<file path="config.mk">
export PLATFORM = ihp-sg13g2
export DESIGN_NAME = xfer_sched
export DESIGN_NICKNAME = d
export VERILOG_FILES = /design/src/rtl/xfer_sched_pkg.sv /design/src/rtl/xfer_sched_rr_arbiter.sv /design/src/rtl/xfer_sched.sv
export SDC_FILE = /design/constraint.sdc
export NUM_CORES = 1
export LEC_CHECK = 0
export ABC_AREA = 1
export BUFFER_PORTS_ARGS = -buffer_cell sg13g2_buf_2
export CORE_MARGIN = 22
export CORE_UTILIZATION = 35
export CTS_BUF_LIST = sg13g2_buf_8 sg13g2_buf_16
export DETAILED_ROUTE_END_ITERATION = 12
export PLACE_DENSITY = 0.58
export SYNTH_ARGS = -nofsm -noshare
export SYNTH_HDL_FRONTEND = slang
export SYNTH_HIERARCHICAL = 1
export SYNTH_SLANG_ARGS = --single-unit
export TNS_END_PERCENT = 1
</file>
<file path="constraint.sdc">
create_clock -name clock -period 4.17 [get_ports clock]
set_input_delay 0 -clock clock [delete_from_list [all_inputs] [get_ports clock]]
set_output_delay 0 -clock clock [all_outputs]
set_load 0.02 [all_outputs]
</file>
<file path="src/rtl/xfer_sched_pkg.sv">
// Shared types and constants for the xfer_sched round-robin transfer scheduler.
package xfer_sched_pkg;

    typedef logic [2:0] state_t;

    localparam state_t S_IDLE  = 3'd0;
    localparam state_t S_LOAD  = 3'd1;
    localparam state_t S_GAP   = 3'd2;
    localparam state_t S_START = 3'd3;
    localparam state_t S_RUN   = 3'd4;
    localparam state_t S_DONE  = 3'd5;

    localparam int GAP_W = 8;

    // Requester index width; a single requester still needs one bit.
    function automatic int idw(input int n);
        return (n <= 2) ? 1 : $clog2(n);
    endfunction

endpackage

</file>
<file path="src/rtl/xfer_sched_rr_arbiter.sv">
// Combinational round-robin pick: first set req bit at or above ptr, wrapping modulo N.
module rr_arbiter #(
    parameter int N   = 4,
    parameter int IDW = 2
) (
    input  logic [N-1:0]   req,
    input  logic [IDW-1:0] ptr,
    input  logic           enable,
    output logic [N-1:0]   gnt,
    output logic [IDW-1:0] idx
);

    logic [IDW-1:0] c;

    // Scan from the far end so the candidate closest to ptr is written last and wins.
    always_comb begin
        gnt = '0;
        idx = '0;
        c   = '0;
        if (enable) begin
            for (int k = N - 1; k >= 0; k--) begin
                c = IDW'((int'(ptr) + k) % N);
                if (req[c]) begin
                    gnt    = '0;
                    gnt[c] = 1'b1;
                    idx    = c;
                end
            end
        end
    end

endmodule

</file>
<file path="src/rtl/xfer_sched.sv">
// Round-robin scheduler sharing one size-count engine between N requesters.
// Define XFER_TIMEOUT_EN to add the RUN-state watchdog (timeout_err, eng_rst_n).
module xfer_sched
    import xfer_sched_pkg::*;
#(
    parameter  int N         = 4,
    parameter  int SIZE_W    = 32,
    parameter  int START_DLY = 0,
    parameter  int TIMEOUT   = 1024,
    localparam int IDW       = idw(N)
) (
    input  logic                clock,
    input  logic                rst_n,
    input  logic [N-1:0]        req,
    input  logic [N*SIZE_W-1:0] req_size,
    output logic [N-1:0]        gnt,
    output logic [N-1:0]        done,
    output logic                busy,
    output logic [IDW-1:0]      cur_id,
    output logic                eng_size_valid,
    output logic [SIZE_W-1:0]   eng_size,
    output logic                eng_data_start,
`ifdef XFER_TIMEOUT_EN
    output logic                timeout_err,
    output logic                eng_rst_n,
`endif
    input  logic                eng_last
);

    state_t            state;
    logic [IDW-1:0]    ptr;
    logic [IDW-1:0]    id_q;
    logic [N-1:0]      gnt_q;
    logic [SIZE_W-1:0] size_q;
    logic [GAP_W-1:0]  gap_cnt;
    logic [N-1:0]      arb_gnt;
    logic [IDW-1:0]    arb_idx;
    logic [IDW-1:0]    next_ptr;
    logic [SIZE_W-1:0] sizes [N];

    for (genvar i = 0; i < N; i++) begin : g_slice
        assign sizes[i] = req_size[i*SIZE_W +: SIZE_W];
    end

    rr_arbiter #(.N(N), .IDW(IDW)) u_arb (
        .req    (req),
        .ptr    (ptr),
        .enable (state == S_IDLE),
        .gnt    (arb_gnt),
        .idx    (arb_idx)
    );

    assign next_ptr = (id_q == IDW'(N - 1)) ? '0 : id_q + IDW'(1);

`ifdef XFER_TIMEOUT_EN
    localparam int TO_W = $clog2(TIMEOUT) + 1;
    logic [TO_W-1:0] run_cnt;
    logic            err_q;
    logic            expire;

    // The engine reset is decoded from state alone, so it also pulses when eng_last
    // lands on the expiry cycle; the transfer then still completes normally.
    assign expire      = (state == S_RUN) && (run_cnt == TO_W'(TIMEOUT - 1));
    assign eng_rst_n   = ~expire;
    assign timeout_err = err_q;
`endif

    always_ff @(posedge clock) begin
        if (!rst_n) begin
            state   <= S_IDLE;
            ptr     <= '0;
            id_q    <= '0;
            gnt_q   <= '0;
            size_q  <= '0;
            gap_cnt <= '0;
`ifdef XFER_TIMEOUT_EN
            run_cnt <= '0;
            err_q   <= 1'b0;
`endif
        end else begin
            case (state)
                S_IDLE: begin
                    if (|req) begin
                        gnt_q  <= arb_gnt;
                        id_q   <= arb_idx;
                        size_q <= sizes[arb_idx];
                        state  <= S_LOAD;
                    end
                end
                S_LOAD: begin
                    if (START_DLY == 0) begin
                        state <= S_START;
                    end else begin
                        gap_cnt <= GAP_W'(START_DLY);
                        state   <= S_GAP;
                    end
                end
                S_GAP: begin
                    gap_cnt <= gap_cnt - GAP_W'(1);
                    if (gap_cnt == GAP_W'(1)) state <= S_START;
                end
                S_START: begin
`ifdef XFER_TIMEOUT_EN
                    run_cnt <= '0;
`endif
                    state <= S_RUN;
                end
                S_RUN: begin
                    if (eng_last) begin
                        state <= S_DONE;
                    end
`ifdef XFER_TIMEOUT_EN
                    else if (expire) begin
                        gnt_q <= '0;
                        ptr   <= next_ptr;
                        err_q <= 1'b1;
                        state <= S_IDLE;
                    end
                    run_cnt <= run_cnt + TO_W'(1);
`endif
                end
                S_DONE: begin
                    ptr   <= next_ptr;
                    gnt_q <= '0;
                    state <= S_IDLE;
                end
                default: state <= S_IDLE;
            endcase
        end
    end

    assign gnt            = gnt_q;
    assign cur_id         = id_q;
    assign busy           = (state != S_IDLE);
    assign eng_size_valid = (state == S_LOAD);
    assign eng_size       = size_q;
    assign eng_data_start = (state == S_START);
    assign done           = (state == S_DONE) ? gnt_q : '0;

endmodule

</file>
<file path="ihp-sg13g2_excerpts/config.mk">
# Some lines of ihp-sg13g2/config.mk
# The design's config.mk overrides what is set with ?=.
export DONT_USE_CELLS += \
sg13g2_lgcp_1 \
sg13g2_sighold \
sg13g2_slgcp_1 \
sg13g2_dfrbp_2
export MIN_ROUTING_LAYER    ?= Metal2
export MAX_ROUTING_LAYER    ?= Metal5
</file>
<file path="ihp-sg13g2_excerpts/tech.lef">
# Some lines of ihp-sg13g2/lef/sg13g2_tech.lef
LAYER Metal1
  TYPE ROUTING ;
  DIRECTION HORIZONTAL ;
  PITCH 0.42 ;
  WIDTH 0.16 ;
END Metal1
LAYER Metal2
  TYPE ROUTING ;
  DIRECTION VERTICAL ;
  PITCH 0.48 ;
  WIDTH 0.20 ;
END Metal2
LAYER Metal3
  TYPE ROUTING ;
  DIRECTION HORIZONTAL ;
  PITCH 0.42 ;
  WIDTH 0.20 ;
END Metal3
LAYER Metal4
  TYPE ROUTING ;
  DIRECTION VERTICAL ;
  PITCH 0.48 ;
  WIDTH 0.20 ;
END Metal4
LAYER Metal5
  TYPE ROUTING ;
  DIRECTION HORIZONTAL ;
  PITCH 0.42 ;
  WIDTH 0.20 ;
END Metal5
# Some lines of ihp-sg13g2/lef/sg13g2_stdcell.lef
SITE CoreSite
  CLASS CORE ;
  SIZE 0.48 BY 3.78 ;
END CoreSite
</file>
<file path="ihp-sg13g2_excerpts/setRC.tcl">
# Some lines of ihp-sg13g2/setRC.tcl
# kohm/um and pF/um, for estimates until the routed wires are extracted.
set_layer_rc -layer Metal2 -resistance 2.53519E-03 -capacitance 1.69121E-04
set_layer_rc -layer Metal3 -resistance 1.54329E-03 -capacitance 1.82832E-04
set_layer_rc -layer Metal4 -resistance 6.31424E-04 -capacitance 1.66454E-04
set_layer_rc -layer Metal5 -resistance 6.84051E-04 -capacitance 8.57431E-05
set_wire_rc -signal -resistance 2.07259E-03 -capacitance 1.73072E-04
set_wire_rc -clock -resistance 2.48603E-03 -capacitance 1.44812E-04
</file>
<file path="ihp-sg13g2_excerpts/cells.lib">
/* Parts of the Liberty data used for synthesis and timing (excerpt, values as in the source).
   Cells: for some kinds of gate, the type with the most total area after synthesis (run 1). Some
   cells of the worst setup path after layout (run 1) are included. Delay tables are given for some
   arcs of that path, cut to the rows and columns near its slews and loads. Of an arc's conditions,
   only those that set its delay on the path are kept. Everything else is left out. */
/* ihp-sg13g2/lib/sg13g2_stdcell_typ_1p20V_25C.lib */
library (sg13g2_stdcell_typ_1p20V_25C) {
  delay_model : table_lookup;
  capacitive_load_unit (1,pf);
  leakage_power_unit : "1pW";
  time_unit : "1ns";
  voltage_unit : "1V";
  input_threshold_pct_fall : 50;
  input_threshold_pct_rise : 50;
  nom_temperature : 25;
  nom_voltage : 1.2;
  output_threshold_pct_fall : 50;
  output_threshold_pct_rise : 50;
  slew_lower_threshold_pct_fall : 20;
  slew_lower_threshold_pct_rise : 20;
  slew_upper_threshold_pct_fall : 80;
  slew_upper_threshold_pct_rise : 80;
  operating_conditions (sg13g2_stdcell_typ_1p20V_25C) {
    process : 1;
    temperature : 25;
    voltage : 1.2;
  }
  lu_table_template (TIMING_DELAY_7x7ds1) {
    variable_1 : input_net_transition;
    variable_2 : total_output_net_capacitance;
  }
  cell (sg13g2_a21oi_1) {
    area : 9.072;
    cell_leakage_power : 114.477;
    pin (Y) {
      direction : "output";
      function : "!((A1*A2)+B1)";
      timing () {
        related_pin : "B1";
        timing_sense : negative_unate;
        timing_type : combinational;
        when : "(A1 * !A2)";
        cell_rise (TIMING_DELAY_7x7ds1) {
          index_1 ("0.0186, 0.0966, 0.174");
          index_2 ("0.001, 0.0234, 0.039");
          values ( \
            "0.0442518, 0.177882, 0.26846", \
            "0.0714742, 0.213119, 0.303945", \
            "0.0880628, 0.246723, 0.338496" \
          );
        }
      }
    }
    pin (A1) {
      direction : "input";
      capacitance : 0.00301392;
    }
    pin (A2) {
      direction : "input";
      capacitance : 0.00304949;
    }
    pin (B1) {
      direction : "input";
      capacitance : 0.00287829;
    }
  }
  cell (sg13g2_buf_1) {
    area : 7.2576;
    pin (X) {
      direction : "output";
      function : "A";
      timing () {
        related_pin : "A";
        timing_sense : positive_unate;
        timing_type : combinational;
        cell_fall (TIMING_DELAY_7x7ds1) {
          index_1 ("0.0186, 0.0966, 0.174, 0.3294");
          index_2 ("0.001, 0.0234, 0.039");
          values ( \
            "0.0526983, 0.107891, 0.142774", \
            "0.0854813, 0.142136, 0.177085", \
            "0.105421, 0.163464, 0.198522", \
            "0.132725, 0.194589, 0.229552" \
          );
        }
      }
    }
    pin (A) {
      direction : "input";
      capacitance : 0.00226339;
    }
  }
  cell (sg13g2_dfrbpq_1) {
    area : 48.9888;
    cell_leakage_power : 510.516;
    pin (Q) {
      direction : "output";
      function : "IQ";
      timing () {
        related_pin : "CLK";
        timing_sense : non_unate;
        timing_type : rising_edge;
        cell_rise (TIMING_DELAY_7x7ds1) {
          index_1 ("0.0186, 0.0966, 0.174");
          index_2 ("0.0234, 0.039");
          values ( \
            "0.221556, 0.264872", \
            "0.259702, 0.303134", \
            "0.28525, 0.328671" \
          );
        }
      }
    }
    pin (CLK) {
      direction : "input";
      capacitance : 0.00276968;
    }
    pin (D) {
      direction : "input";
      capacitance : 0.00141962;
    }
    pin (RESET_B) {
      direction : "input";
      capacitance : 0.00508666;
    }
    ff (IQ,IQN) {
      clear : "RESET_B'";
      clocked_on : "CLK";
      next_state : "D";
    }
  }
  cell (sg13g2_inv_2) {
    area : 7.2576;
    pin (Y) {
      direction : "output";
      function : "!(A)";
      timing () {
        related_pin : "A";
        timing_sense : negative_unate;
        timing_type : combinational;
        cell_fall (TIMING_DELAY_7x7ds1) {
          index_1 ("0.174, 0.3294, 0.6408, 1.263");
          index_2 ("0.001, 0.0468");
          values ( \
            "0.0429622, 0.15119", \
            "0.0539328, 0.201876", \
            "0.0687964, 0.27678", \
            "0.0883517, 0.380479" \
          );
        }
      }
    }
    pin (A) {
      direction : "input";
      capacitance : 0.00567488;
    }
  }
  cell (sg13g2_nand3b_1) {
    area : 12.7008;
    pin (Y) {
      direction : "output";
      function : "!(!A_N*B*C)";
      timing () {
        related_pin : "C";
        timing_sense : negative_unate;
        timing_type : combinational;
        cell_fall (TIMING_DELAY_7x7ds1) {
          index_1 ("0.0186, 0.0966");
          index_2 ("0.001, 0.0234, 0.039");
          values ( \
            "0.0602347, 0.196311, 0.289526", \
            "0.0852217, 0.226951, 0.320666" \
          );
        }
      }
    }
    pin (A_N) {
      direction : "input";
      capacitance : 0.00222256;
    }
    pin (B) {
      direction : "input";
      capacitance : 0.00297309;
    }
    pin (C) {
      direction : "input";
      capacitance : 0.00298984;
    }
  }
  cell (sg13g2_nor2_1) {
    area : 7.2576;
    cell_leakage_power : 82.9235;
    pin (Y) {
      direction : "output";
      function : "!(A+B)";
      timing () {
        related_pin : "B";
        timing_sense : negative_unate;
        timing_type : combinational;
        cell_rise (TIMING_DELAY_7x7ds1) {
          index_1 ("0.0186, 0.0966");
          index_2 ("0.001, 0.0234, 0.039");
          values ( \
            "0.0354437, 0.167884, 0.257977", \
            "0.0583183, 0.203188, 0.293381" \
          );
        }
      }
    }
    pin (A) {
      direction : "input";
      capacitance : 0.00304068;
    }
    pin (B) {
      direction : "input";
      capacitance : 0.00291906;
    }
  }
  cell (sg13g2_o21ai_1) {
    area : 9.072;
    cell_leakage_power : 126.64;
    pin (Y) {
      direction : "output";
      function : "!((A1+A2)*B1)";
      timing () {
        related_pin : "B1";
        timing_sense : negative_unate;
        timing_type : combinational;
        when : "(!A1 * A2)";
        cell_fall (TIMING_DELAY_7x7ds1) {
          index_1 ("0.0186, 0.0966, 0.174");
          index_2 ("0.001, 0.0234, 0.039");
          values ( \
            "0.0305325, 0.125421, 0.189685", \
            "0.0513187, 0.164905, 0.230136", \
            "0.0623565, 0.198658, 0.268314" \
          );
        }
      }
    }
    pin (A1) {
      direction : "input";
      capacitance : 0.00337155;
    }
    pin (A2) {
      direction : "input";
      capacitance : 0.0033406;
    }
    pin (B1) {
      direction : "input";
      capacitance : 0.00320963;
    }
  }
}
</file>
# ---- Cells and area after synthesis (run 1), for the excerpt's cell types
# cell count area_um2
set synth_cells_by_type {}
lappend synth_cells_by_type {dfrbpq_1 51 2498.4}
lappend synth_cells_by_type {o21ai_1 138 1251.9}
lappend synth_cells_by_type {nor2_1 111 805.6}
lappend synth_cells_by_type {a21oi_1 52 471.7}
lappend synth_cells_by_type {buf_1 20 145.2}
lappend synth_cells_by_type {inv_2 5 36.3}
lappend synth_cells_by_type {nand3b_1 1 12.7}
lappend synth_cells_by_type {{other types (25)} 173 1484.1}
lappend synth_cells_by_type {total 551 6706.0}

# ---- Worst setup path after layout (run 1), arc by arc
# Extracted parasitics: loads include the wires, and delays are computed at the effective capacitance, not at the whole load.
dict set report layout_launch {
  path_type {flip-flop to flip-flop}
  launch_clock_arrival_ns 0.1755
}
# cell pins edges wire_delay_in_ns in_slew_ns fanout load_pF arc_delay_ns
set layout_path_arcs {}
lappend layout_path_arcs {dfrbpq_1 {CLK -> Q} {rise -> rise} 0.0000 0.0326 5 0.0288 0.2434}
lappend layout_path_arcs {buf_1 {A -> X} {rise -> rise} 0.0001 0.1226 8 0.0448 0.2156}
lappend layout_path_arcs {nor2_2 {A -> Y} {rise -> fall} 0.0004 0.1873 3 0.0144 0.0996}
lappend layout_path_arcs {nand2_1 {A -> Y} {fall -> rise} 0.0001 0.0642 2 0.0130 0.0762}
lappend layout_path_arcs {nand2_2 {B -> Y} {rise -> fall} 0.0001 0.0690 2 0.0130 0.0771}
lappend layout_path_arcs {nor2b_2 {A -> Y} {fall -> rise} 0.0002 0.0551 2 0.0129 0.0775}
lappend layout_path_arcs {nand2_2 {A -> Y} {rise -> fall} 0.0001 0.0735 2 0.0104 0.0662}
lappend layout_path_arcs {inv_2 {A -> Y} {fall -> rise} 0.0001 0.0504 5 0.0195 0.0554}
lappend layout_path_arcs {nand3b_1 {C -> Y} {rise -> fall} 0.0001 0.0505 1 0.0052 0.0964}
lappend layout_path_arcs {a21oi_1 {A1 -> Y} {fall -> rise} 0.0001 0.0728 8 0.0485 0.3455}
lappend layout_path_arcs {inv_2 {A -> Y} {rise -> fall} 0.0016 0.4164 7 0.0277 0.1540}
lappend layout_path_arcs {buf_1 {A -> X} {fall -> fall} 0.0002 0.1235 8 0.0390 0.1837}
lappend layout_path_arcs {buf_1 {A -> X} {fall -> fall} 0.0013 0.1262 7 0.0284 0.1612}
lappend layout_path_arcs {buf_1 {A -> X} {fall -> fall} 0.0005 0.0946 8 0.0324 0.1614}
lappend layout_path_arcs {a21oi_1 {B1 -> Y} {fall -> rise} 0.0003 0.1063 1 0.0038 0.0919}
lappend layout_path_arcs {o21ai_1 {B1 -> Y} {rise -> fall} 0.0000 0.0714 1 0.0043 0.0605}
lappend layout_path_arcs {o21ai_1 {B1 -> Y} {fall -> rise} 0.0000 0.0530 1 0.0071 0.0602}
lappend layout_path_arcs {nor2_1 {B -> Y} {rise -> fall} 0.0001 0.1070 1 0.0040 0.0554}
lappend layout_path_arcs {nor2_1 {B -> Y} {fall -> rise} 0.0000 0.0459 1 0.0027 0.0537}
dict set report layout_path_end {
  t_arrival_ns 2.5158
  t_required_ns 4.2244
  path_slack_ns 1.7085
}

==> flow_summary.html, run 1 <==
<table>
<tr><th>Metric</th><th>Value</th></tr>
<tr><th colspan="2">Global routing</th></tr>
<tr><td>Metal4 track utilization from global routing</td><td>0%</td></tr>
<tr><td>Largest net degree at the start of global routing</td><td>9</td></tr>
<tr><td>Metal3 track demand over resource</td><td>12.3%</td></tr>
<tr><td>Combined global-route utilization of all metal layers</td><td>7.63%</td></tr>
<tr><td>Vias in the first global route</td><td>4311</td></tr>
<tr><td>Number of antenna violations at the first check in global routing</td><td>0</td></tr>
<tr><td>Busiest metal layer after global routing</td><td>Metal2</td></tr>
<tr><td>Global-route Metal2 utilization</td><td>18.9%</td></tr>
<tr><td>First-pass GRT wire length</td><td>28800 um</td></tr>
<tr><td>Total congestion overflow</td><td>0</td></tr>
<tr><th colspan="2">STA</th></tr>
<tr><td>Pins over their fanout limit</td><td>0</td></tr>
<tr><td>Worst max-slew margin expressed relative to the limit</td><td>83.4%</td></tr>
<tr><td>Final hold slack</td><td>0.0475 ns</td></tr>
<tr><td>Fmax</td><td>406 MHz</td></tr>
<tr><td>Final setup skew</td><td>0.00364 ns</td></tr>
<tr><td>Slew of the pin with the lowest slew margin</td><td>0.416 ns</td></tr>
<tr><td>Minimum clock period</td><td>2.46 ns</td></tr>
<tr><td>Final critical-path share of the clock period</td><td>59.0%</td></tr>
<tr><td>Aggregate negative setup slack</td><td>0 ns</td></tr>
<tr><td>Final max-slew violation count</td><td>0</td></tr>
<tr><td>Setup repair after global routing missed its margin</td><td>no</td></tr>
<tr><td>Final worst setup slack</td><td>1.71 ns</td></tr>
<tr><td>Hold violation total from the final report</td><td>0</td></tr>
<tr><td>Endpoints failing setup</td><td>0</td></tr>
<tr><th colspan="2">Clock network</th></tr>
<tr><td>Number of hold buffers added after cts</td><td>0</td></tr>
<tr><td>Number of clock sinks</td><td>51</td></tr>
<tr><td>H-Tree Level Count</td><td>3</td></tr>
<tr><td>Clock tree root buffer cell</td><td>buf_8</td></tr>
<tr><td>Clock latency on the worst-skew pair</td><td>0.18 ns</td></tr>
<tr><td>Total clock buffers created by CTS</td><td>9</td></tr>
<tr><td>Clock Path Buffers</td><td>2</td></tr>
<tr><td>Number of gates resized after CTS</td><td>0</td></tr>
<tr><td>Clock tree from TritonCTS</td><td>built</td></tr>
<tr><td>Clock transition at the registers of the reported paths</td><td>0.03 ns</td></tr>
<tr><td>Post-CTS setup-driven buffer insertion count</td><td>0</td></tr>
<tr><th colspan="2">Logic synthesis</th></tr>
<tr><td>Register bit count reported by yosys</td><td>51</td></tr>
<tr><td>Synthesis Warnings</td><td>4</td></tr>
<tr><td>Cell type contributing the most total cell area after synthesis</td><td>dfrbpq_1</td></tr>
<tr><td>Post-synth cell types</td><td>32</td></tr>
<tr><td>Cell area after synthesis</td><td>0.00671 mm^2</td></tr>
<tr><td>Avg Cell Area, Syn</td><td>12.2 um^2</td></tr>
<tr><td>Top area cells in the synthesized netlist</td><td>dfrbpq_1, o21ai_1, nor2_1, a21oi_1, nand2_1</td></tr>
<tr><td>Post-synthesis sequential area ratio</td><td>37.3%</td></tr>
<tr><td>Synth top area share</td><td>37.3%</td></tr>
<tr><td>Number of standard cells after synthesis</td><td>551</td></tr>
<tr><th colspan="2">Layout</th></tr>
<tr><td>Share of final-layout standard cells stronger than drive strength 1</td><td>27.2%</td></tr>
<tr><td>Diode count</td><td>0</td></tr>
<tr><td>Design Area, Final</td><td>0.00891 mm^2</td></tr>
<tr><td>Leading cell types in the layout, fill and taps excluded</td><td>buf_2, o21ai_1, nor2_1</td></tr>
<tr><td>Most frequent standard cell in the layout excluding fill and tap cells</td><td>buf_2</td></tr>
<tr><td>Fillcell total</td><td>1255</td></tr>
<tr><td>Area growth from synthesis to layout</td><td>32.9%</td></tr>
<tr><td>Final nets</td><td>938</td></tr>
<tr><th colspan="2">Pwr</th></tr>
<tr><td>Power per standard cell area</td><td>254 mW/mm^2</td></tr>
<tr><td>Leakage component of the power</td><td>645 nW</td></tr>
<tr><td>Highest ir drop seen on vdd</td><td>3.67 mV</td></tr>
<tr><td>Total power</td><td>2.26 mW</td></tr>
<tr><th colspan="2">Critical path</th></tr>
<tr><td>CP Cell Sequence</td><td>buf_1, nor2_2, nand2_1, nand2_2, nor2b_2, nand2_2, inv_2, nand3b_1, a21oi_1, inv_2, buf_1, buf_1, buf_1, a21oi_1, o21ai_1, o21ai_1, nor2_1, nor2_1</td></tr>
<tr><td>Cell type with the highest occurrence count on the critical path</td><td>buf_1</td></tr>
<tr><td>Startpoint kind of the worst setup timing path</td><td>flop</td></tr>
<tr><td>Critical path fanouts, max</td><td>8</td></tr>
<tr><td>Count of buffering cells on the critical path with inverters included</td><td>6</td></tr>
<tr><td>Critical path endpoint category</td><td>flop</td></tr>
<tr><td>Cell with the largest stage delay on the worst path</td><td>a21oi_1</td></tr>
<tr><td>Worst setup path class</td><td>flop to flop</td></tr>
<tr><td>Cell class contributing the biggest share of worst-path delay</td><td>buffers and inverters</td></tr>
<tr><td>Required arrival time at the worst endpoint</td><td>4.22 ns</td></tr>
<tr><td>Slowest Stage Delay on Critical Path</td><td>0.35 ns</td></tr>
<tr><td>Arrival time worst endpoint</td><td>2.52 ns</td></tr>
<tr><th colspan="2">Floorplanning</th></tr>
<tr><td>Row Count</td><td>36</td></tr>
<tr><td>Die X</td><td>182 um</td></tr>
<tr><td>Total die area</td><td>0.0333 mm^2</td></tr>
<tr><td>Die height</td><td>182 um</td></tr>
<tr><td>Placeable Area</td><td>0.0188 mm^2</td></tr>
<tr><td>Initial core utilization</td><td>35.6%</td></tr>
<tr><td>Top-level port count</td><td>180</td></tr>
<tr><td>Well Taps</td><td>0</td></tr>
<tr><th colspan="2">Flow run</th></tr>
<tr><td>Number of maximum-capacitance constraint violations</td><td>0</td></tr>
<tr><th colspan="2">Detailed routing</th></tr>
<tr><td>Initial detailed-routing violation count</td><td>237</td></tr>
<tr><td>Via count</td><td>4233</td></tr>
<tr><td>Number of vias per cell</td><td>5.25</td></tr>
<tr><td>Routed Antenna Nets</td><td>0</td></tr>
<tr><td>DRC viols</td><td>0</td></tr>
<tr><td>Detail-routed net length per standard cell</td><td>23.9 um</td></tr>
<tr><td>Detailed-route wire length</td><td>19300 um</td></tr>
<tr><td>Number of iterations in the first detailed-routing pass</td><td>4</td></tr>
<tr><th colspan="2">Placement</th></tr>
<tr><td>Pre-CTS WS</td><td>1.72 ns</td></tr>
<tr><td>IO Port Bufs</td><td>179</td></tr>
<tr><td>Area post-placement</td><td>0.00867 mm^2</td></tr>
<tr><td>Half-perimeter wire length of the detailed placement result</td><td>16600 um</td></tr>
<tr><td>Final estimated routing congestion in global placement</td><td>0.614</td></tr>
<tr><th colspan="2">Min path</th></tr>
<tr><td>Worst min-delay path class</td><td>input port to flop</td></tr>
<tr><th colspan="2">Run status</th></tr>
<tr><td>Status</td><td>complete, no violations</td></tr>
</table>
-- registers in the layout (all words and copies together), names as in the netlist --
| signal | flops |
|---|---|
| eng_size | 32 |
| ptr | 2 |
| state | 3 |
| gnt | 4 |
| cur_id | 2 |
| gap_cnt | 8 |
-- per-layer routing --
metal / wire length, um / part of all wire, %
Metal2: 10300 / 53
Metal3: 8760 / 45
Metal5: 29 / 0.15
Metal4: 226 / 1.2
-- worst paths after layout --
check / startpoint / to / slack [ns] / cells past startpoint
max: ptr[0] / eng_size[21] / 1.71 / 18
max reg2reg: ptr[0] / eng_size[21] / 1.71 / 18
min reg2reg: gap_cnt[5] / gap_cnt[5] / 0.31 / 2
min: rst_n / gap_cnt[0] / 0.05 / 3
-- synth_stat cells --
master / n
a21o_1: 1
a21oi_1: 52
a21oi_2: 1
a221oi_1: 1
a22oi_1: 1
and2_1: 1
buf_1: 20
buf_16: 1
buf_2: 9
buf_4: 5
buf_8: 1
dfrbpq_1: 51
inv_1: 46
inv_2: 5
inv_4: 5
mux2_1: 1
nand2_1: 45
nand2_2: 12
nand2b_1: 8
nand3_1: 16
nand3b_1: 1
nand4_1: 1
nor2_1: 111
nor2_2: 6
nor2b_1: 4
nor2b_2: 1
nor3_1: 3
nor3_2: 1
nor4_1: 1
o21ai_1: 138
tiehi: 1
xnor2_1: 1
-- through the flow --
| step | utilization (%) | cells |
|---|---|---|
| after floorplan | - | 601 |
| after global placement | 46.1 | 792 |
| after detailed placement | 46.1 | 792 |
| after CTS | 47.4 | 806 |
| after global routing | 47.4 | 806 |
| final | 47.4 | 806 |
-- cells by family after synthesis --
family          synth area share [%]
simple gates                    25.1
compound gates                  26.5
buf+inv                         10.6
flops                           37.3
xor+xnor                       0.216
mux                            0.271
other cells                    0.108
-- final cells by class --
class / instances / area (um^2) / share of cell area [%]
Tie cell: 51 / 370 / 4.15
Inverter: 56 / 341 / 3.83
Clock buffer: 9 / 212 / 2.38
Sequential cell: 51 / 2500 / 28.0
Timing Repair Buffer: 227 / 1970 / 22.1
Clock inverter: 5 / 27.2 / 0.305
Multi-Input combinational cell: 407 / 3490 / 39.2
-- worst min-delay path, delay by kind of cell --
family                 cells  cell delay [ns]
buffers and inverters      2             0.14
AO/OA/AOI/OAI              1             0.05
-- power breakdown --
part	switching (mW)	internal [mW]
Clock	0.127	0.163
Combinational	0.611	0.342
Sequential	0.0835	0.936
No activity file was read; power rests on OpenSTA's default activity.
==> run 2: changes to the inputs <==
clock period = 2.3 ns   (was 4.17 ns; I/O delays follow)
==> flow_summary.html, run 2 (synthesis results as in run 1) <==
<table>
<tr><th>Metric</th><th>Value</th></tr>
<tr><th colspan="2">Detailed routing</th></tr>
<tr><td>Initial detailed-routing violation count</td><td>180 (-24%)</td></tr>
<tr><td>Via count</td><td>4194 (-0.92%)</td></tr>
<tr><td>Number of vias per cell</td><td>5.17 (-1.5%)</td></tr>
<tr><td>Sum of Metal4 wire segment lengths after detailed routing</td><td>445 um (+97%)</td></tr>
<tr><td>DRC viols</td><td>0 (unchanged)</td></tr>
<tr><td>Detail-routed net length per standard cell</td><td>23.7 um (-1.1%)</td></tr>
<tr><td>Detailed-route wire length</td><td>19200 um (-0.44%)</td></tr>
<tr><td>Number of iterations in the first detailed-routing pass</td><td>4 (unchanged)</td></tr>
<tr><td>Wire length on Metal3</td><td>8740 um (-0.16%)</td></tr>
<tr><td>Routed Antenna Nets</td><td>0 (unchanged)</td></tr>
<tr><td>Metal2 layer wirelength in the final routing</td><td>10000 um (-2.5%)</td></tr>
<tr><th colspan="2">Pwr</th></tr>
<tr><td>Power spent charging and discharging nets</td><td>1.47 mW (+79%)</td></tr>
<tr><td>Clock network power share</td><td>12.7% (about the same)</td></tr>
<tr><td>Highest ir drop seen on vdd</td><td>5.52 mV (+50%)</td></tr>
<tr><td>Internal power</td><td>2.62 mW (+82%)</td></tr>
<tr><td>Power per standard cell area</td><td>457 mW/mm^2 (+80%)</td></tr>
<tr><td>Fraction of power spent switching nets</td><td>35.9% (-0.41 points)</td></tr>
<tr><td>Part of the power in combinational logic</td><td>42.1% (about the same)</td></tr>
<tr><td>Part of the power in registers</td><td>45.2% (about the same)</td></tr>
<tr><td>Leakage component of the power</td><td>642 nW (-0.46%)</td></tr>
<tr><th colspan="2">Clock network</th></tr>
<tr><td>Number of hold buffers added after cts</td><td>0 (unchanged)</td></tr>
<tr><td>H-Tree Level Count</td><td>3 (unchanged)</td></tr>
<tr><td>Number of clock sinks</td><td>51 (unchanged)</td></tr>
<tr><td>Clock Path Buffers</td><td>2 (unchanged)</td></tr>
<tr><td>Clock tree from TritonCTS</td><td>built</td></tr>
<tr><td>Clock tree root buffer cell</td><td>buf_8</td></tr>
<tr><td>Clock transition at the registers of the reported paths</td><td>0.03 ns (about the same)</td></tr>
<tr><td>Number of gates resized after CTS</td><td>0 (unchanged)</td></tr>
<tr><td>Clock latency on the worst-skew pair</td><td>0.17 ns (about the same)</td></tr>
<tr><td>Total clock buffers created by CTS</td><td>9 (unchanged)</td></tr>
<tr><td>Post-CTS setup-driven buffer insertion count</td><td>0 (unchanged)</td></tr>
<tr><th colspan="2">Global routing</th></tr>
<tr><td>Total congestion overflow</td><td>0 (unchanged)</td></tr>
<tr><td>Global-route Metal2 utilization</td><td>18.7% (-0.22 points)</td></tr>
<tr><td>Busiest metal layer after global routing</td><td>Metal2</td></tr>
<tr><td>Number of antenna violations at the first check in global routing</td><td>0 (unchanged)</td></tr>
<tr><td>Metal3 track demand over resource</td><td>12.4% (+0.10 points)</td></tr>
<tr><td>First-pass GRT wire length</td><td>28900 um (+0.40%)</td></tr>
<tr><td>Vias in the first global route</td><td>4410 (+2.3%)</td></tr>
<tr><td>Largest net degree at the start of global routing</td><td>9 (unchanged)</td></tr>
<tr><td>Combined global-route utilization of all metal layers</td><td>7.63% (about the same)</td></tr>
<tr><td>Metal4 track utilization from global routing</td><td>0.109% (+0.11 points)</td></tr>
<tr><th colspan="2">Placement</th></tr>
<tr><td>IO Port Bufs</td><td>179 (unchanged)</td></tr>
<tr><td>Half-perimeter wire length of the detailed placement result</td><td>16500 um (-0.81%)</td></tr>
<tr><td>Final estimated routing congestion in global placement</td><td>0.611 (-0.59%)</td></tr>
<tr><td>Pre-CTS WS</td><td>0.231 ns (-1.49 ns)</td></tr>
<tr><th colspan="2">Critical path</th></tr>
<tr><td>Worst flop-to-flop path startpoint</td><td>ptr[0]</td></tr>
<tr><td>Worst reg2reg setup slack</td><td>0.23 ns (-1.48 ns)</td></tr>
<tr><td>R2R depth</td><td>17 (-1)</td></tr>
<tr><td>Critical path endpoint category</td><td>flop</td></tr>
<tr><td>Arrival time worst endpoint</td><td>2.12 ns (-0.40 ns)</td></tr>
<tr><td>Critical path fanouts, max</td><td>8 (unchanged)</td></tr>
<tr><td>Worst setup path class</td><td>flop to flop</td></tr>
<tr><td>Startpoint kind of the worst setup timing path</td><td>flop</td></tr>
<tr><td>Reg2reg end</td><td>eng_size[23]</td></tr>
<tr><td>Required arrival time at the worst endpoint</td><td>2.35 ns (-1.87 ns)</td></tr>
<tr><th colspan="2">Floorplanning</th></tr>
<tr><td>Well Taps</td><td>0 (unchanged)</td></tr>
<tr><td>Die X</td><td>182 um (unchanged)</td></tr>
<tr><td>Top-level port count</td><td>180 (unchanged)</td></tr>
<tr><td>Placeable Area</td><td>0.0188 mm^2 (unchanged)</td></tr>
<tr><td>Total die area</td><td>0.0333 mm^2 (unchanged)</td></tr>
<tr><td>Row Count</td><td>36 (unchanged)</td></tr>
<tr><td>Initial core utilization</td><td>35.6% (unchanged)</td></tr>
<tr><td>Die height</td><td>182 um (unchanged)</td></tr>
<tr><th colspan="2">Layout</th></tr>
<tr><td>Most frequent standard cell in the layout excluding fill and tap cells</td><td>buf_2</td></tr>
<tr><td>Number of flip-flops under the largest register name</td><td>32 (unchanged)</td></tr>
<tr><td>Diode count</td><td>0 (unchanged)</td></tr>
<tr><td>Leading cell types in the layout, fill and taps excluded</td><td>buf_2, o21ai_1, nor2_1</td></tr>
<tr><td>Final nets</td><td>943 (+0.53%)</td></tr>
<tr><td>Share of final-layout standard cells stronger than drive strength 1</td><td>27.1% (-0.044 points)</td></tr>
<tr><td>Area growth from synthesis to layout</td><td>33.5%</td></tr>
<tr><th colspan="2">STA</th></tr>
<tr><td>Hold violation total from the final report</td><td>0 (unchanged)</td></tr>
<tr><td>Final max-slew violation count</td><td>0 (unchanged)</td></tr>
<tr><td>Final setup skew</td><td>0.00553 ns (+0.00189 ns)</td></tr>
<tr><td>Minimum clock period</td><td>2.07 ns (-0.390 ns)</td></tr>
<tr><td>Setup repair after global routing missed its margin</td><td>no</td></tr>
<tr><td>Slew of the pin with the lowest slew margin</td><td>0.274 ns (-0.143 ns)</td></tr>
<tr><td>Fmax</td><td>483 MHz (+19%)</td></tr>
<tr><td>Aggregate negative setup slack</td><td>0 ns (unchanged)</td></tr>
<tr><td>Pins over their fanout limit</td><td>0 (unchanged)</td></tr>
<tr><td>Endpoints failing setup</td><td>0 (unchanged)</td></tr>
<tr><td>Worst max-slew margin expressed relative to the limit</td><td>89.1% (+5.7 points)</td></tr>
<tr><td>Final worst setup slack</td><td>0.228 ns (-1.48 ns)</td></tr>
<tr><td>Final critical-path share of the clock period</td><td>90.1% (+31 points)</td></tr>
<tr><th colspan="2">Run status</th></tr>
<tr><td>Status</td><td>complete, no violations</td></tr>
<tr><th colspan="2">Flow run</th></tr>
<tr><td>Number of maximum-capacitance constraint violations</td><td>0 (unchanged)</td></tr>
<tr><th colspan="2">Min path</th></tr>
<tr><td>Worst hold path stage count</td><td>3 (unchanged)</td></tr>
<tr><td>Worst min-delay path class</td><td>input port to flop</td></tr>
<tr><td>Capture endpoint of the worst hold path</td><td>gap_cnt[7]</td></tr>
<tr><td>Source of the worst hold timing path</td><td>rst_n</td></tr>
</table>
## run 2: final cells by class
class                           instances  area [um^2]
Fill cell                            1249         9860
Multi-Input combinational cell        407         3490
Sequential cell                        51         2500
Timing Repair Buffer                  232         2010
Tie cell                               51          370
Inverter                               56          341
Clock buffer                            9          212
Clock inverter                          5         27.2
## run 2: routing by layer
metal | up-vias | part of all wire (%)
Metal1 | 2309 | -
Metal2 | 1814 | 52
Metal3 | 71 | 46
Metal4 | 0 | 2.3
Metal5 | - | 0
## run 2: worst max path at each step
stage / slack [ns] / endpoint / cells past startpoint / from
2_1_floorplan: 0.78 / eng_size[21] / 14 / ptr[0]
3_3_place_gp: 0.33 / eng_size[17] / 17 / ptr[0]
3_5_place_dp: 0.23 / eng_size[23] / 17 / ptr[0]
4_1_cts: 0.20 / eng_size[23] / 17 / ptr[0]
5_1_grt: 0.006 / eng_size[15] / 17 / ptr[0]
6_report: 0.23 / eng_size[23] / 17 / ptr[0]
## run 2: power groups by stage
stage               Combinational, mW  Clock, mW  Sequential, mW
finish                           1.72      0.521            1.85
global route                     1.94      0.564            1.88
CTS                              1.75      0.533            1.86
detailed placement               1.74          0            1.87
global placement                 1.73          0            1.86
floorplan                       0.971          0            1.99
## run 2: critical path, stage by stage (launching register included)
cell and delay (ns):
dfrbpq_1 0.28, buf_1 0.21, nor2_2 0.09, nand2_1 0.09, nand2_2 0.08, nor2b_2 0.07, nand2_2 0.06, inv_2 0.06
nand3b_1 0.10, a21oi_1 0.15, inv_2 0.10, buf_1 0.15, buf_1 0.17, a21oi_1 0.10, o21ai_1 0.08, o21ai_1 0.06
nor2_1 0.05, nor2_1 0.05
## run 2: stage by stage
| stage | std cells | utilization (%) | power, mW | hold slack, ns | cell area [um^2] |
|---|---|---|---|---|---|
| 2_1_floorplan | 601 | - | 2.96 | 0.100 | 7070 |
| 5_1_grt | 811 | 47.6 | 4.39 | 0.0178 | 8950 |
| 4_1_cts | 811 | 47.6 | 4.14 | 0.0193 | 8950 |
| 3_5_place_dp | 797 | 46.3 | 3.61 | 0.206 | 8710 |
| 6_report | 811 | 47.6 | 4.09 | 0.0307 | 8950 |
| 3_3_place_gp | 797 | 46.3 | 3.59 | 0.202 | 8710 |
==> run 3: changes to the inputs <==
CELL_PAD_IN_SITES_DETAIL_PLACEMENT = 0   (was unset)
CELL_PAD_IN_SITES_GLOBAL_PLACEMENT = 2   (was unset)
CORE_UTILIZATION = 28   (was 35)
PLACE_DENSITY = 0.79   (was 0.58)
==> flow_summary.html, run 3 (synthesis results as in run 1) <==
<table>
<tr><th>Metric</th><th>Value</th></tr>
<tr><th colspan="2">Floorplanning</th></tr>
<tr><td>Row Count</td><td>40 (+11%)</td></tr>
<tr><td>Die height</td><td>199 um (+9.0%)</td></tr>
<tr><td>Total die area</td><td>0.0395 mm^2 (+19%)</td></tr>
<tr><td>Placeable Area</td><td>0.0234 mm^2 (+24%)</td></tr>
<tr><td>Die X</td><td>199 um (+9.0%)</td></tr>
<tr><td>Initial core utilization</td><td>28.7% (-7.0 points)</td></tr>
<tr><td>Well Taps</td><td>0 (unchanged)</td></tr>
<tr><td>Top-level port count</td><td>180 (unchanged)</td></tr>
<tr><th colspan="2">Critical path</th></tr>
<tr><td>Slowest Stage Delay on Critical Path</td><td>0.25 ns (-0.03 ns)</td></tr>
<tr><td>Count of buffering cells on the critical path with inverters included</td><td>5 (unchanged)</td></tr>
<tr><td>CP Cell Sequence</td><td>buf_1, nor2_2, nand2_2, nand2_2, nor2_2, nand2b_1, a221oi_1, buf_2, buf_1, buf_1, buf_1, nor2_1, o21ai_1, nor2_1, nor2_1</td></tr>
<tr><td>Worst setup path class</td><td>flop to flop</td></tr>
<tr><td>Critical path endpoint category</td><td>flop</td></tr>
<tr><td>Cell type with the highest occurrence count on the critical path</td><td>buf_1</td></tr>
<tr><td>Startpoint kind of the worst setup timing path</td><td>flop</td></tr>
<tr><td>Cell with the largest stage delay on the worst path</td><td>dfrbpq_1</td></tr>
<tr><td>Cell class contributing the biggest share of worst-path delay</td><td>buffers and inverters</td></tr>
<tr><td>Required arrival time at the worst endpoint</td><td>2.36 ns (about the same)</td></tr>
<tr><td>Arrival time worst endpoint</td><td>2.08 ns (-0.04 ns)</td></tr>
<tr><td>Critical path fanouts, max</td><td>7 (-1)</td></tr>
<tr><th colspan="2">Min path</th></tr>
<tr><td>Worst min-delay path class</td><td>input port to flop</td></tr>
<tr><th colspan="2">Global routing</th></tr>
<tr><td>Metal4 track utilization from global routing</td><td>0% (-0.11 points)</td></tr>
<tr><td>First-pass GRT wire length</td><td>30400 um (+5.2%)</td></tr>
<tr><td>Number of antenna violations at the first check in global routing</td><td>0 (unchanged)</td></tr>
<tr><td>Largest net degree at the start of global routing</td><td>9 (unchanged)</td></tr>
<tr><td>Vias in the first global route</td><td>4472 (+1.4%)</td></tr>
<tr><td>Global-route Metal2 utilization</td><td>16.0% (-2.7 points)</td></tr>
<tr><td>Busiest metal layer after global routing</td><td>Metal2</td></tr>
<tr><td>Metal3 track demand over resource</td><td>12.1% (-0.33 points)</td></tr>
<tr><td>Combined global-route utilization of all metal layers</td><td>6.93% (-0.70 points)</td></tr>
<tr><td>Total congestion overflow</td><td>0 (unchanged)</td></tr>
<tr><th colspan="2">STA</th></tr>
<tr><td>Endpoints failing setup</td><td>0 (unchanged)</td></tr>
<tr><td>Slew of the pin with the lowest slew margin</td><td>0.228 ns (-0.0457 ns)</td></tr>
<tr><td>Hold violation total from the final report</td><td>0 (unchanged)</td></tr>
<tr><td>Worst max-slew margin expressed relative to the limit</td><td>90.9% (+1.8 points)</td></tr>
<tr><td>Aggregate negative setup slack</td><td>0 ns (unchanged)</td></tr>
<tr><td>Setup repair after global routing missed its margin</td><td>no</td></tr>
<tr><td>Pins over their fanout limit</td><td>0 (unchanged)</td></tr>
<tr><td>Minimum clock period</td><td>2.01 ns (-0.0571 ns)</td></tr>
<tr><td>Final setup skew</td><td>0.00531 ns (-0.000217 ns)</td></tr>
<tr><td>Final critical-path share of the clock period</td><td>87.6% (-2.5 points)</td></tr>
<tr><td>Fmax</td><td>496 MHz (+2.8%)</td></tr>
<tr><td>Final max-slew violation count</td><td>0 (unchanged)</td></tr>
<tr><th colspan="2">Layout</th></tr>
<tr><td>Leading cell types in the layout, fill and taps excluded</td><td>buf_2, o21ai_1, nor2_1</td></tr>
<tr><td>Fillcell total</td><td>1649 (+32%)</td></tr>
<tr><td>Final nets</td><td>949 (+0.64%)</td></tr>
<tr><td>Most frequent standard cell in the layout excluding fill and tap cells</td><td>buf_2</td></tr>
<tr><td>Sequential cell area</td><td>0.00250 mm^2 (unchanged)</td></tr>
<tr><td>Area of the multi-input gates</td><td>0.00349 mm^2 (unchanged)</td></tr>
<tr><td>Diode count</td><td>0 (unchanged)</td></tr>
<tr><td>Number of flip-flops under the largest register name</td><td>32 (unchanged)</td></tr>
<tr><td>Count of placed standard cells in the final layout, fillers left out</td><td>817 (+0.74%)</td></tr>
<tr><td>Area growth from synthesis to layout</td><td>34.4%</td></tr>
<tr><td>Share of final-layout standard cells stronger than drive strength 1</td><td>27.3% (+0.17 points)</td></tr>
<tr><th colspan="2">Detailed routing</th></tr>
<tr><td>Detailed-route wire length</td><td>20700 um (+7.6%)</td></tr>
<tr><td>DRC viols</td><td>0 (unchanged)</td></tr>
<tr><td>Routed Antenna Nets</td><td>0 (unchanged)</td></tr>
<tr><td>Detail-routed net length per standard cell</td><td>25.3 um (+6.8%)</td></tr>
<tr><td>Number of vias per cell</td><td>5.18 (+0.26%)</td></tr>
<tr><td>Initial detailed-routing violation count</td><td>182 (+1.1%)</td></tr>
<tr><td>Number of iterations in the first detailed-routing pass</td><td>4 (unchanged)</td></tr>
<tr><td>Via count</td><td>4236 (+1.0%)</td></tr>
<tr><th colspan="2">Clock network</th></tr>
<tr><td>Total clock buffers created by CTS</td><td>9 (unchanged)</td></tr>
<tr><td>Clock latency on the worst-skew pair</td><td>0.18 ns (about the same)</td></tr>
<tr><td>Clock tree from TritonCTS</td><td>built</td></tr>
<tr><td>Clock tree root buffer cell</td><td>buf_8</td></tr>
<tr><td>H-Tree Level Count</td><td>3 (unchanged)</td></tr>
<tr><td>Clock transition at the registers of the reported paths</td><td>0.03 ns (about the same)</td></tr>
<tr><td>Clock Path Buffers</td><td>2 (unchanged)</td></tr>
<tr><td>Number of clock sinks</td><td>51 (unchanged)</td></tr>
<tr><th colspan="2">Pwr</th></tr>
<tr><td>Leakage component of the power</td><td>915 nW (+42%)</td></tr>
<tr><td>Highest ir drop seen on vdd</td><td>5.38 mV (-2.5%)</td></tr>
<tr><td>Power per standard cell area</td><td>460 mW/mm^2 (+0.48%)</td></tr>
<tr><th colspan="2">Placement</th></tr>
<tr><td>Half-perimeter wire length of the detailed placement result</td><td>17800 um (+7.7%)</td></tr>
<tr><td>IO Port Bufs</td><td>179 (unchanged)</td></tr>
<tr><td>Cell Count Post-Placement</td><td>799 (+0.25%)</td></tr>
<tr><td>Final estimated routing congestion in global placement</td><td>0.610 (-0.13%)</td></tr>
<tr><th colspan="2">Run status</th></tr>
<tr><td>Status</td><td>complete, no violations</td></tr>
<tr><th colspan="2">Flow run</th></tr>
<tr><td>Number of maximum-capacitance constraint violations</td><td>0 (unchanged)</td></tr>
</table>
-- run 3: changes by cell type in the layout (fill, tap and decap cells not counted) --
| cell | change |
|---|---|
| buf_1 | +2 |
| buf_2 | +2 |
| buf_4 | +1 |
| dlygate4sd3_1 | +1 |
-- run 3: area by class of cell --
type	instances	share of cell area, %
clock buffer	9	2.36
clock inverter	5	0.302
inverter	56	3.78
multi-input combinational	407	38.7
sequential	51	27.7
tie	51	4.11
timing repair buffer	238	23.0
-- run 3: path summary, 6_finish.rpt --
path | start | endpoint | slack (ns) | depth (start not counted)
worst max register to register | ptr[0] | eng_size[23] | 0.29 | 15
worst min register to register | gap_cnt[5] | gap_cnt[5] | 0.30 | 2
worst max-delay path | ptr[0] | eng_size[23] | 0.29 | 15
worst min-delay path | req_size[112] | eng_size[16] | 0.10 | 5
-- run 3: worst register-to-register path: cells and delay by family, from the launching register on --
kind	cells	stage delay [ns]
AO/OA/AOI/OAI	2	0.27
buffers and inverters	5	0.76
flip-flops	1	0.25
AND/OR/NAND/NOR	8	0.62
-- run 3: what timing repair did --
item / in CTS / in global routing
hold buffers: 0 / 1
setup buffers: 0 / 3
endpoints found under the hold margin: 0 / 1
setup endpoints to repair: 0 / 27
resized for setup: 0 / 0
-- run 3: per-stage QoR --
step           hold slack [ns]  setup WS (ns)  instance area [um^2]  util (%)  power [mW]
6_report                 0.103          0.285                  9010      38.6        4.14
5_1_grt                  0.100         0.0838                  9010      38.6        4.45
4_1_cts                0.00667          0.110                  8970      38.4        4.20
3_5_place_dp             0.205          0.130                  8730      37.4        3.64
3_3_place_gp             0.211          0.258                  8730      37.4        3.63
2_1_floorplan            0.100          0.779                  7070         -        2.96
-- run 3: routing by layer --
layer | wire (um) | share of wire (%)
Metal2 | 10500 | 51
Metal3 | 9930 | 48
Metal4 | 221 | 1.1
Metal5 | 0 | 0
-- run 3: where the power goes --
group	internal (mW)	switching, mW
Clock	0.295	0.238
Combinational	0.639	1.12
Sequential	1.70	0.150
Total	2.63	1.51
